File: src/rtl/tinker_fetch_unit.sv
// Instruction fetch unit: sequential PC generation feeding a DEPTH-entry
// in-order instruction queue, with downstream redirect and fetch hold.
module tinker_fetch_unit #(
    parameter int unsigned DEPTH    = 4,
    parameter logic [63:0] RESET_PC = 64'h2000
) (
    input  logic                       clk,
    input  logic                       reset,
    output logic [63:0]                imem_addr,
    input  logic [31:0]                imem_data,
    input  logic                       fetch_hold,
    input  logic                       redirect_valid,
    input  logic [63:0]                redirect_pc,
    output logic                       out_valid,
    input  logic                       out_ready,
    output logic [31:0]                out_instr,
    output logic [63:0]                out_pc,
    output logic [$clog2(DEPTH):0]     occupancy
);

    localparam int unsigned PW = $clog2(DEPTH);
    localparam int unsigned CW = PW + 1;

    logic [63:0]   fetch_pc;
    logic [PW-1:0] rd_ptr;
    logic [PW-1:0] wr_ptr;
    logic [CW-1:0] count;

    logic [31:0]   instr_q [DEPTH];
    logic [63:0]   pc_q    [DEPTH];

    logic          push;
    logic          pop;

    always_comb begin
        pop  = out_valid && out_ready;
        push = !redirect_valid && !fetch_hold && ((count < CW'(DEPTH)) || pop);
    end

    assign imem_addr = fetch_pc;
    assign out_valid = (count != '0);
    assign out_instr = instr_q[rd_ptr];
    assign out_pc    = pc_q[rd_ptr];
    assign occupancy = count;

    // Storage carries no reset; validity is tracked solely by count.
    always_ff @(posedge clk) begin
        if (push) begin
            instr_q[wr_ptr] <= imem_data;
            pc_q[wr_ptr]    <= fetch_pc;
        end
    end

    always_ff @(posedge clk or posedge reset) begin
        if (reset) begin
            fetch_pc <= RESET_PC;
            rd_ptr   <= '0;
            wr_ptr   <= '0;
            count    <= '0;
        end else if (redirect_valid) begin
            // Flush by collapsing the read pointer onto the write pointer.
            fetch_pc <= redirect_pc;
            rd_ptr   <= wr_ptr;
            count    <= '0;
        end else begin
            if (push) begin
                wr_ptr   <= wr_ptr + PW'(1);
                fetch_pc <= fetch_pc + 64'd4;
            end
            if (pop) begin
                rd_ptr <= rd_ptr + PW'(1);
            end
            count <= count + CW'(push) - CW'(pop);
        end
    end

endmodule
File: config.mk
export PLATFORM = asap7
export DESIGN_NAME = tinker_fetch_unit
export DESIGN_NICKNAME = d
export VERILOG_FILES = /design/src/rtl/tinker_fetch_unit.sv
export SDC_FILE = /design/constraint.sdc
export NUM_CORES = 1
export LEC_CHECK = 0
export ABC_AREA = 1
export BUFFER_PORTS_ARGS = -buffer_cell BUFx2_ASAP7_75t_R
export CELL_PAD_IN_SITES_DETAIL_PLACEMENT = 0
export CELL_PAD_IN_SITES_GLOBAL_PLACEMENT = 1
export CORE_MARGIN = 1
export CORE_UTILIZATION = 45
export CORNER = TC
export CTS_CLUSTER_SIZE = 8
export DETAILED_ROUTE_END_ITERATION = 10
export GPL_TIMING_DRIVEN = 0
export PLACE_DENSITY = 0.78
export REMOVE_ABC_BUFFERS = 1
export SETUP_SLACK_MARGIN = 50.0
export SLEW_MARGIN = 20
export SYNTH_ARGS = -nofsm -noshare
export SYNTH_HDL_FRONTEND = slang
export SYNTH_SLANG_ARGS = --single-unit
File: constraint.sdc
# times in ps, capacitances in fF
create_clock -name clk -period 760 [get_ports clk]
set_clock_uncertainty 10 [all_clocks]
set_input_delay 38 -clock clk [delete_from_list [all_inputs] [get_ports clk]]
set_output_delay 38 -clock clk [all_outputs]
set_load 3 [all_outputs]
==> results of run 1 <==
[worst max-delay path, delay by kind of cell (launching register included)]
family | cells | cell delay (ps)
DFF | 1 | 77
and+or+nand+nor | 1 | 12
buffers and inverters | 9 | 261
AOI/OAI and AO/OA | 2 | 62
[cell usage after synthesis, types with 12 or more instances]
| cell | n |
|---|---|
| BUFx6f | 12 |
| NOR2x1 | 83 |
| BUFx2 | 113 |
| OAI21x1 | 44 |
| AOI22x1 | 27 |
| OA21x2 | 391 |
| AO22x1 | 31 |
| INVx1 | 88 |
| AND2x2 | 24 |
| AND3x1 | 15 |
| DFFHQNx1 | 384 |
| AO21x1 | 431 |
| XOR2x2 | 21 |
| DFFASRHQNx1 | 71 |
| BUFx3 | 44 |
| NAND2x1 | 536 |
[stage by stage]
stage | instances | utilization, % | hold slack (ps) | total power, W
3_5_place_dp | 2904 | 50.7 | 38.1 | 0.00340
6_report | 3309 | 57.4 | 5.11 | 0.00437
4_1_cts | 3306 | 57.4 | 0.00550 | 0.00439
2_1_floorplan | 2280 | - | 29.0 | 0.00301
3_3_place_gp | 2787 | 47.9 | 51.9 | 0.00336
5_1_grt | 3309 | 57.4 | 0.291 | 0.00452
[flip-flops by register name, summed over array words and instances (netlist names)]
| signal | count |
|---|---|
| pc_q | 256 |
| instr_q | 128 |
| wr_ptr | 2 |
| rd_ptr | 2 |
| imem_addr | 64 |
| occupancy | 3 |
[cell type report]
class                      count  area, um2
clock inverter                 4       1.52
multi-input combinational   1663        159
tie                           71       3.11
clock buffer                  91       22.4
timing repair buffer         691       61.4
fill                        3570        295
inverter                      91       4.16
tap                          243       7.09
sequential                   455        139
[per-layer routing]
| layer | up-vias | wire length [um] | part of all wire (%) | track usage (%) |
|---|---|---|---|---|
| M1 | 9217 | - | - | - |
| M7 | - | 0 | 0 | 0 |
| M4 | 238 | 667 | 8.7 | 3.10 |
| M2 | 13200 | 2950 | 38 | 25.6 |
| M6 | 0 | 0 | 0 | 0 |
| M3 | 1182 | 3820 | 50 | 23.3 |
| M5 | 0 | 237 | 3.1 | 2.33 |
[logic make-up (layout without fill, tap and decap cells)]
kind of cell               after synthesis  count (layout)  synth area share [%]
other                                    1              71                0.0138
xor gates and xnor gates                22              22                  1.12
and+or+nand+nor                        704             704                  20.0
AOI/OAI and AO/OA                      936             936                  29.2
DFF                                    455             455                  43.9
adders and majority gates                1               1                0.0646
buffers and inverters                  261             877                  5.69
[power breakdown]
part           internal, W  switching, W
registers          0.00126      0.000225
clock network     0.000610      0.000325
logic              0.00105      0.000903
[worst paths after layout]
kind | depth (start not counted) | slack [ps] | to | startpoint
worst max-delay path | 12 | 162 | out_pc[0] | rd_ptr[0]
worst min-delay path | 5 | 5 | imem_addr[16] | redirect_pc[16]
worst max register to register | 10 | 310 | rd_ptr[1] | rd_ptr[0]
worst min register to register | 2 | 55 | pc_q[3][44] | pc_q[3][44]
max in group asynchronous | 6 | 682 | imem_addr[13] | reset
min in group asynchronous | 6 | 11 | imem_addr[4] | reset
==> flow_summary_export.csv, run 1 <==
group,metric,value,unit
pwr,p_leak,340,nW
critical_path,slowest_stage_delay_cp,77,ps
die,fp.coreArea,693,um2
critical_path,timing.critical_path.arrival,550,ps
final_layout,layout_common_cells,"593 x BUFx2, 536 x NAND2x1, 431 x AO21x1",
final_layout,antenna-diode-count,0,
critical_path,crit_path_max_fanout,50,
cts,tritoncts_clock_tree,"built",
synth,synthTopCellsByArea,"DFFHQNx1 35%, NAND2x1 15%, OA21x2 13%",
synth,synth_area_leader_cell,"DFFHQNx1",
sta,timing_worst_slew_pin_value,232,ps
global_routing,pin_count_of_the_biggest_net_entering_global_routing,70,
route,wl_per_cell,2.32,um
cts,numCtsBuffers,66,
synth,netlist_instances,2380,
cts,worst_skew_pair.late_latency,97,ps
die,floorplan.die.width,28.5,um
placed_design,placement.setup.worst_slack,167,ps
critical_path,worstSetupStartpointType,"flip-flop",
die,boundaryPins,265,
critical_path,timing.critical_path.to_type,"output pin",
route,vias_per_inst,7.21,
cts,cts.hold.buffers_added,307,
final_layout,finish.net_count,3141,
cts,cts_h_tree_depth,3,
sta,final.period_utilization,78.6,%
final_layout,final_layout_size_suffix_gt1_share,40.6,%
placed_design,place_congestion,0.552,
die,start_util,45.6,%
sta,slew_viol_final,0,
flow_run,cap_viol_max_count,0,
die,die_area,813,um2
global_routing,global_route.overflow_total,0,
cts,cts_num_sinks,455,
placed_design,dpl_cell_area,351,um2
route,route.vias.total,23900,
synth,synth.ff_latch_count,455,
route,drt-pass1-iter-count,4,
critical_path,critical-path-top-cell-by-count,"BUFx6f",
sta,post-route-worst-setup-slack,162,ps
synth,synth_sequential_area_ratio,43.9,%
cts,clk_transition_reported_paths,11,ps
run_status,run_status,"completed",
route,drc,0,
synth,ys_async_sr_fraction,15.6,%
synth,synthFlopType,"DFFHQNx1",
cts,post-cts-setup-buffer-count,0,
synth,synth_top_area_share,35.4,%
sta,finalHoldViolCount,0,
sta,grt_setup_unrepaired,"false",
synth,syn_area_per_cell,0.133,um2
global_routing,grt_util_all_layers,11.2,%
pwr,power-per-cell-area,11000,nW/um2
cts,cts.root.buffer_cell,"BUFx8",
final_layout,layout.cells.most_common,"BUFx2",
critical_path,path_cells,"BUFx6f, BUFx6f, BUFx6f, BUFx6f, BUFx6f, INVx4, BUFx24, BUFx24, AO21x1, AO21x1, NAND2x1, BUFx2",
critical_path,cp_data_required_time,712,ps
placed_design,port_buffers,264,
sta,timing.final.setup_violations,0,
sta,totalNegativeSetupSlack,0,ps
placed_design,dpl.hpwl,5450,um
final_layout,area_growth_syn_to_layout,25.8,%
global_routing,grt_pass1_vias,23100,
final_layout,stdcell_area,398,um2
die,die-height,28.5,um
critical_path,slowest_cp_cell,"DFFASRHQNx1",
sta,max-slew-margin-rel,27.5,%
route,drt-initial-drc-count,244,
synth,netlist-cell-type-count,34,
route,detail-route-antenna-nets,0,
route,detail_route.wirelength,7680,um
synth,synth_area,316,um2
sta,clock.fmax,1670,MHz
die,placement_rows,97,
critical_path,worstSetupPathType,"reg -> out",
worst_hold_path,holdCritPathClass,"in -> reg",
global_routing,wire_length_of_the_first_global_routing_pass,12000,um
sta,period_minus_slack,598,ps
synth,yosysWarnings,1,
pwr,peakVddDrop,4630,uV
cts,cts_resized,0,
cts,clock_path_buffers,3,
No activity file was read; power rests on OpenSTA's default activity.
==> run 2: changes to the inputs <==
--- a/config.mk
+++ b/config.mk
@@ -5,17 +5,17 @@
 export SDC_FILE = /design/constraint.sdc
 export NUM_CORES = 1
 export LEC_CHECK = 0
-export ABC_AREA = 1
+export ABC_AREA = 0
 export BUFFER_PORTS_ARGS = -buffer_cell BUFx2_ASAP7_75t_R
 export CELL_PAD_IN_SITES_DETAIL_PLACEMENT = 0
 export CELL_PAD_IN_SITES_GLOBAL_PLACEMENT = 1
 export CORE_MARGIN = 1
-export CORE_UTILIZATION = 45
+export CORE_UTILIZATION = 42
 export CORNER = TC
 export CTS_CLUSTER_SIZE = 8
 export DETAILED_ROUTE_END_ITERATION = 10
 export GPL_TIMING_DRIVEN = 0
-export PLACE_DENSITY = 0.78
+export PLACE_DENSITY = 0.77
 export REMOVE_ABC_BUFFERS = 1
 export SETUP_SLACK_MARGIN = 50.0
 export SLEW_MARGIN = 20
==> constraint.sdc (replaced) <==
# times in ps, capacitances in fF
create_clock -name clk -period 480 [get_ports clk]
set_clock_uncertainty 10 [all_clocks]
set_input_delay 24 -clock clk [delete_from_list [all_inputs] [get_ports clk]]
set_output_delay 24 -clock clk [all_outputs]
set_load 3 [all_outputs]
==> run 2 against run 1 <==
Effect of this change:
- global-route usage rose by 0.10 points
- setup slack got worse by 140 ps
- hold slack improved by 1.7 ps
- non-clock buffer count rose by 192
- sequential cell count did not move
- core utilization fell by 0.80 points
- first-iteration DRC count rose by 120%
- sequential power rose by 59%
- synthesized cell count rose by 6.9%
- synthesized area rose by 1.3%
- clock-buffer cell count rose by 7
- total power rose by 68%
- critical path type unchanged
- highest routed layer unchanged
==> flow_summary_export.csv, run 2 <==
group,metric,value,unit
placed_design,port_buffers,264,
critical_path,reg2reg_setup_slack,59,ps
synth,yosysMostFrequentCell,"DFFHQNx1",
cts,cts.root.buffer_cell,"BUFx8",
final_layout,largest-register,"pc_q",
synth,synth_area,320,um2
synth,syn_area_per_cell,0.126,um2
cts,cts_h_tree_depth,3,
critical_path,slowest_cp_cell,"DFFASRHQNx1",
cts,tritoncts_clock_tree,"built",
die,die_area,877,um2
global_routing,grt_pass1_vias,24500,
global_routing,pin_count_of_the_biggest_net_entering_global_routing,39,
route,vias_per_inst,7.13,
sta,finalHoldViolCount,0,
critical_path,worstSetupPathType,"reg -> out",
synth,netlist_instances,2544,
route,dr_wl_m3,4190,um
cts,numCtsBuffers,66,
synth,yosys-top-cells-count,"384 x DFFHQNx1, 370 x AO21x1, 356 x NAND2x1",
critical_path,critical_path_buf_inv_count,11,
synth,synthFlopType,"DFFHQNx1",
final_layout,layoutNonFillerInstCount,3640,
route,detail_route.wirelength.m2,3170,um
synth,synth_area_leader_cell,"DFFHQNx1",
placed_design,dpl.hpwl,5640,um
pwr,p_leak,383,nW
sta,timing_worst_slew_pin_value,177,ps
route,detail-route-antenna-nets,0,
sta,clock.fmax,2170,MHz
global_routing,wire_length_of_the_first_global_routing_pass,12700,um
placed_design,placed_cells_incl_taps,3052,
die,boundaryPins,265,
die,die-height,29.6,um
sta,timing.final.setup_violations,0,
route,wl_per_cell,2.32,um
die,start_util,42.7,%
sta,post-route-worst-setup-slack,19.6,ps
final_layout,layout_common_cells,"635 x BUFx2, 384 x DFFHQNx1, 370 x AO21x1",
cts,cts_num_sinks,455,
placed_design,place_congestion,0.544,
route,detail_route.wirelength,8460,um
final_layout,stdcell_area,425,um2
cts,clk_transition_reported_paths,10,ps
critical_path,slowest_stage_delay_cp,63,ps
synth,synth_sequential_area_ratio,43.4,%
route,dr_wl_m4,902,um
sta,period_minus_slack,460,ps
pwr,power-per-cell-area,17300,nW/um2
cts,worst_skew_pair.late_latency,96,ps
pwr,post-layout-total-power,0.00737,W
die,floorplan.die.width,29.6,um
worst_hold_path,holdCritPathClass,"in -> reg",
sta,grt_setup_unrepaired,"true",
pwr,peakVddDrop,5710,uV
final_layout,final_layout_size_suffix_gt1_share,44.7,%
critical_path,critical-path-top-cell-by-count,"BUFx12f",
global_routing,global_route.overflow_total,0,
critical_path,cp_data_required_time,446,ps
critical_path,timing.critical_path.to_type,"output pin",
critical_path,crit_path_max_fanout,7,
global_routing,grt_util_all_layers,11.3,%
cts,clock_path_buffers,3,
final_layout,antenna-diode-count,0,
sta,final.period_utilization,95.9,%
critical_path,worstSetupStartpointType,"flip-flop",
critical_path,worst_path_dominant_cell_family,"buffers and inverters",
die,fp.coreArea,751,um2
route,route.vias.total,25900,
placed_design,dpl_cell_area,355,um2
synth,yosysWarnings,1,
critical_path,timing.critical_path.arrival,426,ps
synth,ys_async_sr_fraction,15.6,%
final_layout,layout.cells.most_common,"BUFx2",
synth,synth.ff_latch_count,455,
flow_run,cap_viol_max_count,0,
final_layout,max_ffs_per_register,256,
final_layout,finish.net_count,3458,
route,drc,0,
sta,max-slew-margin-rel,44.6,%
run_status,run_status,"completed",
placed_design,placement.setup.worst_slack,-101,ps
sta,slew_viol_final,0,
final_layout,area_growth_syn_to_layout,32.7,%
route,drt-initial-drc-count,534,
die,placement_rows,101,
synth,synthTopCellsByArea,"DFFHQNx1 35%, AO21x1 10%, NAND2x1 9.7%",
critical_path,path_cells,"BUFx6f, BUFx12f, BUFx12f, BUFx12f, BUFx12f, BUFx12f, BUFx12f, BUFx12f, BUFx12f, BUFx12f, NAND2x1, OA211x2, AO21x1, BUFx3",
synth,netlist-cell-type-count,39,
synth,synth_top_area_share,35.0,%
route,drt-pass1-iter-count,4,
[run 2: per-layer routing]
metal  up-vias  track usage (%)  part of all wire, %
M1        9936                -                    -
M2       14200             25.4                   38
M3        1559             23.9                   50
M4         228             3.54                   11
M5           0             1.93                  2.3
M6           0                0                    0
M7           -                0                    0
[run 2: path summary, 6_finish.rpt]
| path | cells past startpoint | end | startpoint |
|---|---|---|---|
| worst max-delay path | 14 | out_pc[39] | rd_ptr[0] |
| worst min-delay path | 5 | imem_addr[29] | redirect_pc[29] |
| worst max register to register | 12 | pc_q[3][46] | occupancy[2] |
| worst min register to register | 2 | instr_q[3][21] | instr_q[3][21] |
| max in group asynchronous | 8 | imem_addr[4] | reset |
| min in group asynchronous | 7 | imem_addr[26] | reset |
[run 2: tightest hold or removal path, stage by stage]
cell and delay, ps:
BUFx2 13, BUFx2 16, BUFx2 17, AO22x1 21
OR3x1 15
[run 2: power breakdown]
part           switching [W]  leakage (nW)  internal, W
clock               0.000510          35.9     0.000994
combinational        0.00155           247      0.00196
sequential          0.000325           100      0.00203
[run 2: per-stage QoR]
step                util (%)  hold WS, ps  setup TNS [ps]
CTS                     55.7        0.278               0
global route            56.6        0.936               0
floorplan                  -         20.3         -223406
global placement        44.5         39.2         -402452
detailed placement      47.2         31.1           -3507
finish                  56.6         6.85               0
[run 2: final cells by class]
class	instances	area, um2
Fill cell	3665	326
Inverter	278	12.3
Clock buffer	98	23.4
Sequential cell	455	139
Tap cell	253	7.38
Clock inverter	1	0.146
Multi-Input combinational cell	1601	156
Timing Repair Buffer	883	84.4
Tie cell	71	3.11
[run 2: logic make-up (layout without fill, tap and decap cells)]
kind of cell               Yosys count  after routing  synth area share [%]
xor gates and xnor gates             7              7                 0.350
adders and majority gates            2              2                 0.105
DFF                                455            455                  43.4
and+or+nand+nor                    782            784                  21.9
other                                1             71                0.0137
buffers and inverters              489           1260                  8.67
AOI/OAI and AO/OA                  808            808                  25.6
[run 2: what timing repair did]
item	in CTS	in global routing
gates resized for setup	111	83
setup buffers	44	31
pin swaps	9	27
endpoints found under the setup margin	235	146
gates cloned	9	6
endpoints found under the hold margin	241	2
hold buffers	397	2
==> run 3: changes to the inputs <==
--- a/config.mk
+++ b/config.mk
@@ -15,10 +15,10 @@
 export CTS_CLUSTER_SIZE = 8
 export DETAILED_ROUTE_END_ITERATION = 10
 export GPL_TIMING_DRIVEN = 0
-export PLACE_DENSITY = 0.77
+export PLACE_DENSITY = 0.88
 export REMOVE_ABC_BUFFERS = 1
 export SETUP_SLACK_MARGIN = 50.0
-export SLEW_MARGIN = 20
+export SLEW_MARGIN = 10
 export SYNTH_ARGS = -nofsm -noshare
 export SYNTH_HDL_FRONTEND = slang
 export SYNTH_SLANG_ARGS = --single-unit
==> run 3 against run 2 <==
Effect of this change:
- clock power hardly changed
- critical path depth is 4 lower
- die area stayed put
- wire length is 0.90% lower
- combinational power is 5% lower
- core utilization is 1.2 points lower
- sequential power hardly changed
- first-iteration DRC count is 21% lower
- final cell count is 1.5% lower
- via count hardly changed
- sequential share of layout area is 0.71 points higher
- total power is 2.6% lower
- critical path type unchanged
==> flow_summary_export.csv, run 3 (synthesized netlist as in run 2, its figures left out) <==
group,metric,value,unit
final_layout,layout_common_cells,"652 x BUFx2, 384 x DFFHQNx1, 370 x AO21x1",
global_routing,grt.m2_usage,25.2,%
final_layout,antenna-diode-count,0,
sta,finalHoldViolCount,0,
cts,clk_transition_reported_paths,10,ps
route,route.vias.total,25900,
die,boundaryPins,265,
die,die_area,877,um2
pwr,p_leak,369,nW
sta,period_minus_slack,437,ps
final_layout,max_ffs_per_register,256,
final_layout,layout.cells.most_common,"BUFx2",
final_layout,largest-register,"pc_q",
die,start_util,42.7,%
critical_path,worstSetupStartpointType,"flip-flop",
cts,numCtsBuffers,66,
global_routing,wire_length_of_the_first_global_routing_pass,12600,um
sta,post-route-worst-setup-slack,42.7,ps
final_layout,finish.net_count,3403,
sta,timing.final.setup_violations,0,
sta,timing_worst_slew_pin_value,241,ps
critical_path,timing.critical_path.to_type,"output pin",
final_layout,final_layout_size_suffix_gt1_share,43.4,%
critical_path,timing.critical_path.arrival,403,ps
sta,clock.fmax,2290,MHz
global_routing,grt_util_m4,3.18,%
critical_path,cp_data_required_time,446,ps
route,drt-initial-drc-count,420,
route,drc,0,
pwr,power-per-cell-area,17200,nW/um2
global_routing,grt_util_all_layers,11.2,%
route,vias_per_inst,7.23,
global_routing,gr-usage-m3,23.7,%
sta,final.period_utilization,91.1,%
die,die-height,29.6,um
placed_design,port_buffers,264,
final_layout,stdcell_area,416,um2
route,detail_route.wirelength,8380,um
final_layout,area_growth_syn_to_layout,29.9,%
sta,max-slew-margin-rel,24.7,%
final_layout,num-fill-cells,3398,
sta,slew_viol_final,0,
route,wl_per_cell,2.34,um
cts,cts_h_tree_depth,3,
die,floorplan.die.width,29.6,um
route,drt-pass1-iter-count,4,
global_routing,grt_pass1_vias,24100,
worst_hold_path,holdCritPathClass,"in -> reg",
route,detail-route-antenna-nets,0,
flow_run,cap_viol_max_count,0,
cts,worst_skew_pair.late_latency,95,ps
global_routing,grt-busiest-layer,"M2",
critical_path,crit_path_max_fanout,7,
run_status,run_status,"completed",
cts,tritoncts_clock_tree,"built",
global_routing,pin_count_of_the_biggest_net_entering_global_routing,48,
critical_path,worstSetupPathType,"reg -> out",
placed_design,place_congestion,0.539,
cts,clock_path_buffers,3,
placed_design,dpl.hpwl,5510,um
placed_design,placement.setup.worst_slack,-79.2,ps
global_routing,global_route.overflow_total,0,
die,placement_rows,101,
cts,cts_num_sinks,455,
cts,cts.root.buffer_cell,"BUFx8",
placed_design,dpl_cell_area,353,um2
sta,grt_setup_unrepaired,"true",
pwr,peakVddDrop,5950,uV
die,fp.coreArea,751,um2
final_layout,utilization,55.4,%
==> run 3: final cells by class <==
class,count,area [um2],area share [%]
clock buffers,99,23.5,5.65
clock inverters,1,0.146,0.0350
inverters,278,12.2,2.94
multi-input cells,1601,155,37.2
flip-flops and latches,455,139,33.4
well taps,253,7.38,1.77
tie cells,71,3.11,0.746
repair buffers,828,76.0,18.3
==> run 3: metrics by stage <==
stage | setup TNS [ps] | instances | total power, W | hold WS (ps)
3_3_place_gp | -391676 | 2920 | 0.00470 | 39.1
2_1_floorplan | -223406 | 2403 | 0.00435 | 20.3
4_1_cts | 0 | 3557 | 0.00709 | 0.250
5_1_grt | 0 | 3586 | 0.00739 | 0.433
3_5_place_dp | -6891 | 3028 | 0.00531 | 34.4
6_report | 0 | 3586 | 0.00717 | 5.76
==> run 3: where the power goes <==
part | switching [W] | internal, W
clock | 0.000503 | 0.000996
combinational | 0.00152 | 0.00180
sequential | 0.000324 | 0.00203
==> run 3: worst paths after layout <==
check                                start        endpoint  slack (ps)  cells past startpoint
setup / recovery                 rd_ptr[0]      out_pc[44]          43                     10
setup reg to reg              imem_addr[2]   imem_addr[27]          47                      6
max in group asynchronous            reset   imem_addr[62]         388                      7
min in group asynchronous            reset   imem_addr[49]          12                      7
hold reg to reg             instr_q[3][23]  instr_q[3][23]          55                      2
hold / removal             redirect_pc[36]   imem_addr[36]           6                      5
==> run 3: routing by layer <==
layer	routed length, um	part of all wire [%]	vias up
M7	0	0	-
M6	0	0	0
M5	192	2.3	0
M4	1040	12	232
M3	4200	50	1813
M2	2950	35	14100
M1	-	-	9827
==> run 3: worst max-delay path, cell delays in order, from the launching register on <==
cell and delay, ps:
DFFASRHQNx1 77, BUFx6f 31, BUFx12f 18, BUFx12f 17, BUFx12f 17, BUFx12f 18, BUFx12f 19, BUFx4f 24
OA211x2 32, AO21x1 24, BUFx3 22
==> run 3: what timing repair did <==
action / 4_1_cts / 5_1_grt
hold endpoints to repair: 266 / 0
endpoints found under the setup margin: 344 / 93
hold buffers: 392 / 0
pin swaps: 3 / 8
gates cloned: 5 / 3
setup buffers: 32 / 22
resized for setup: 62 / 30
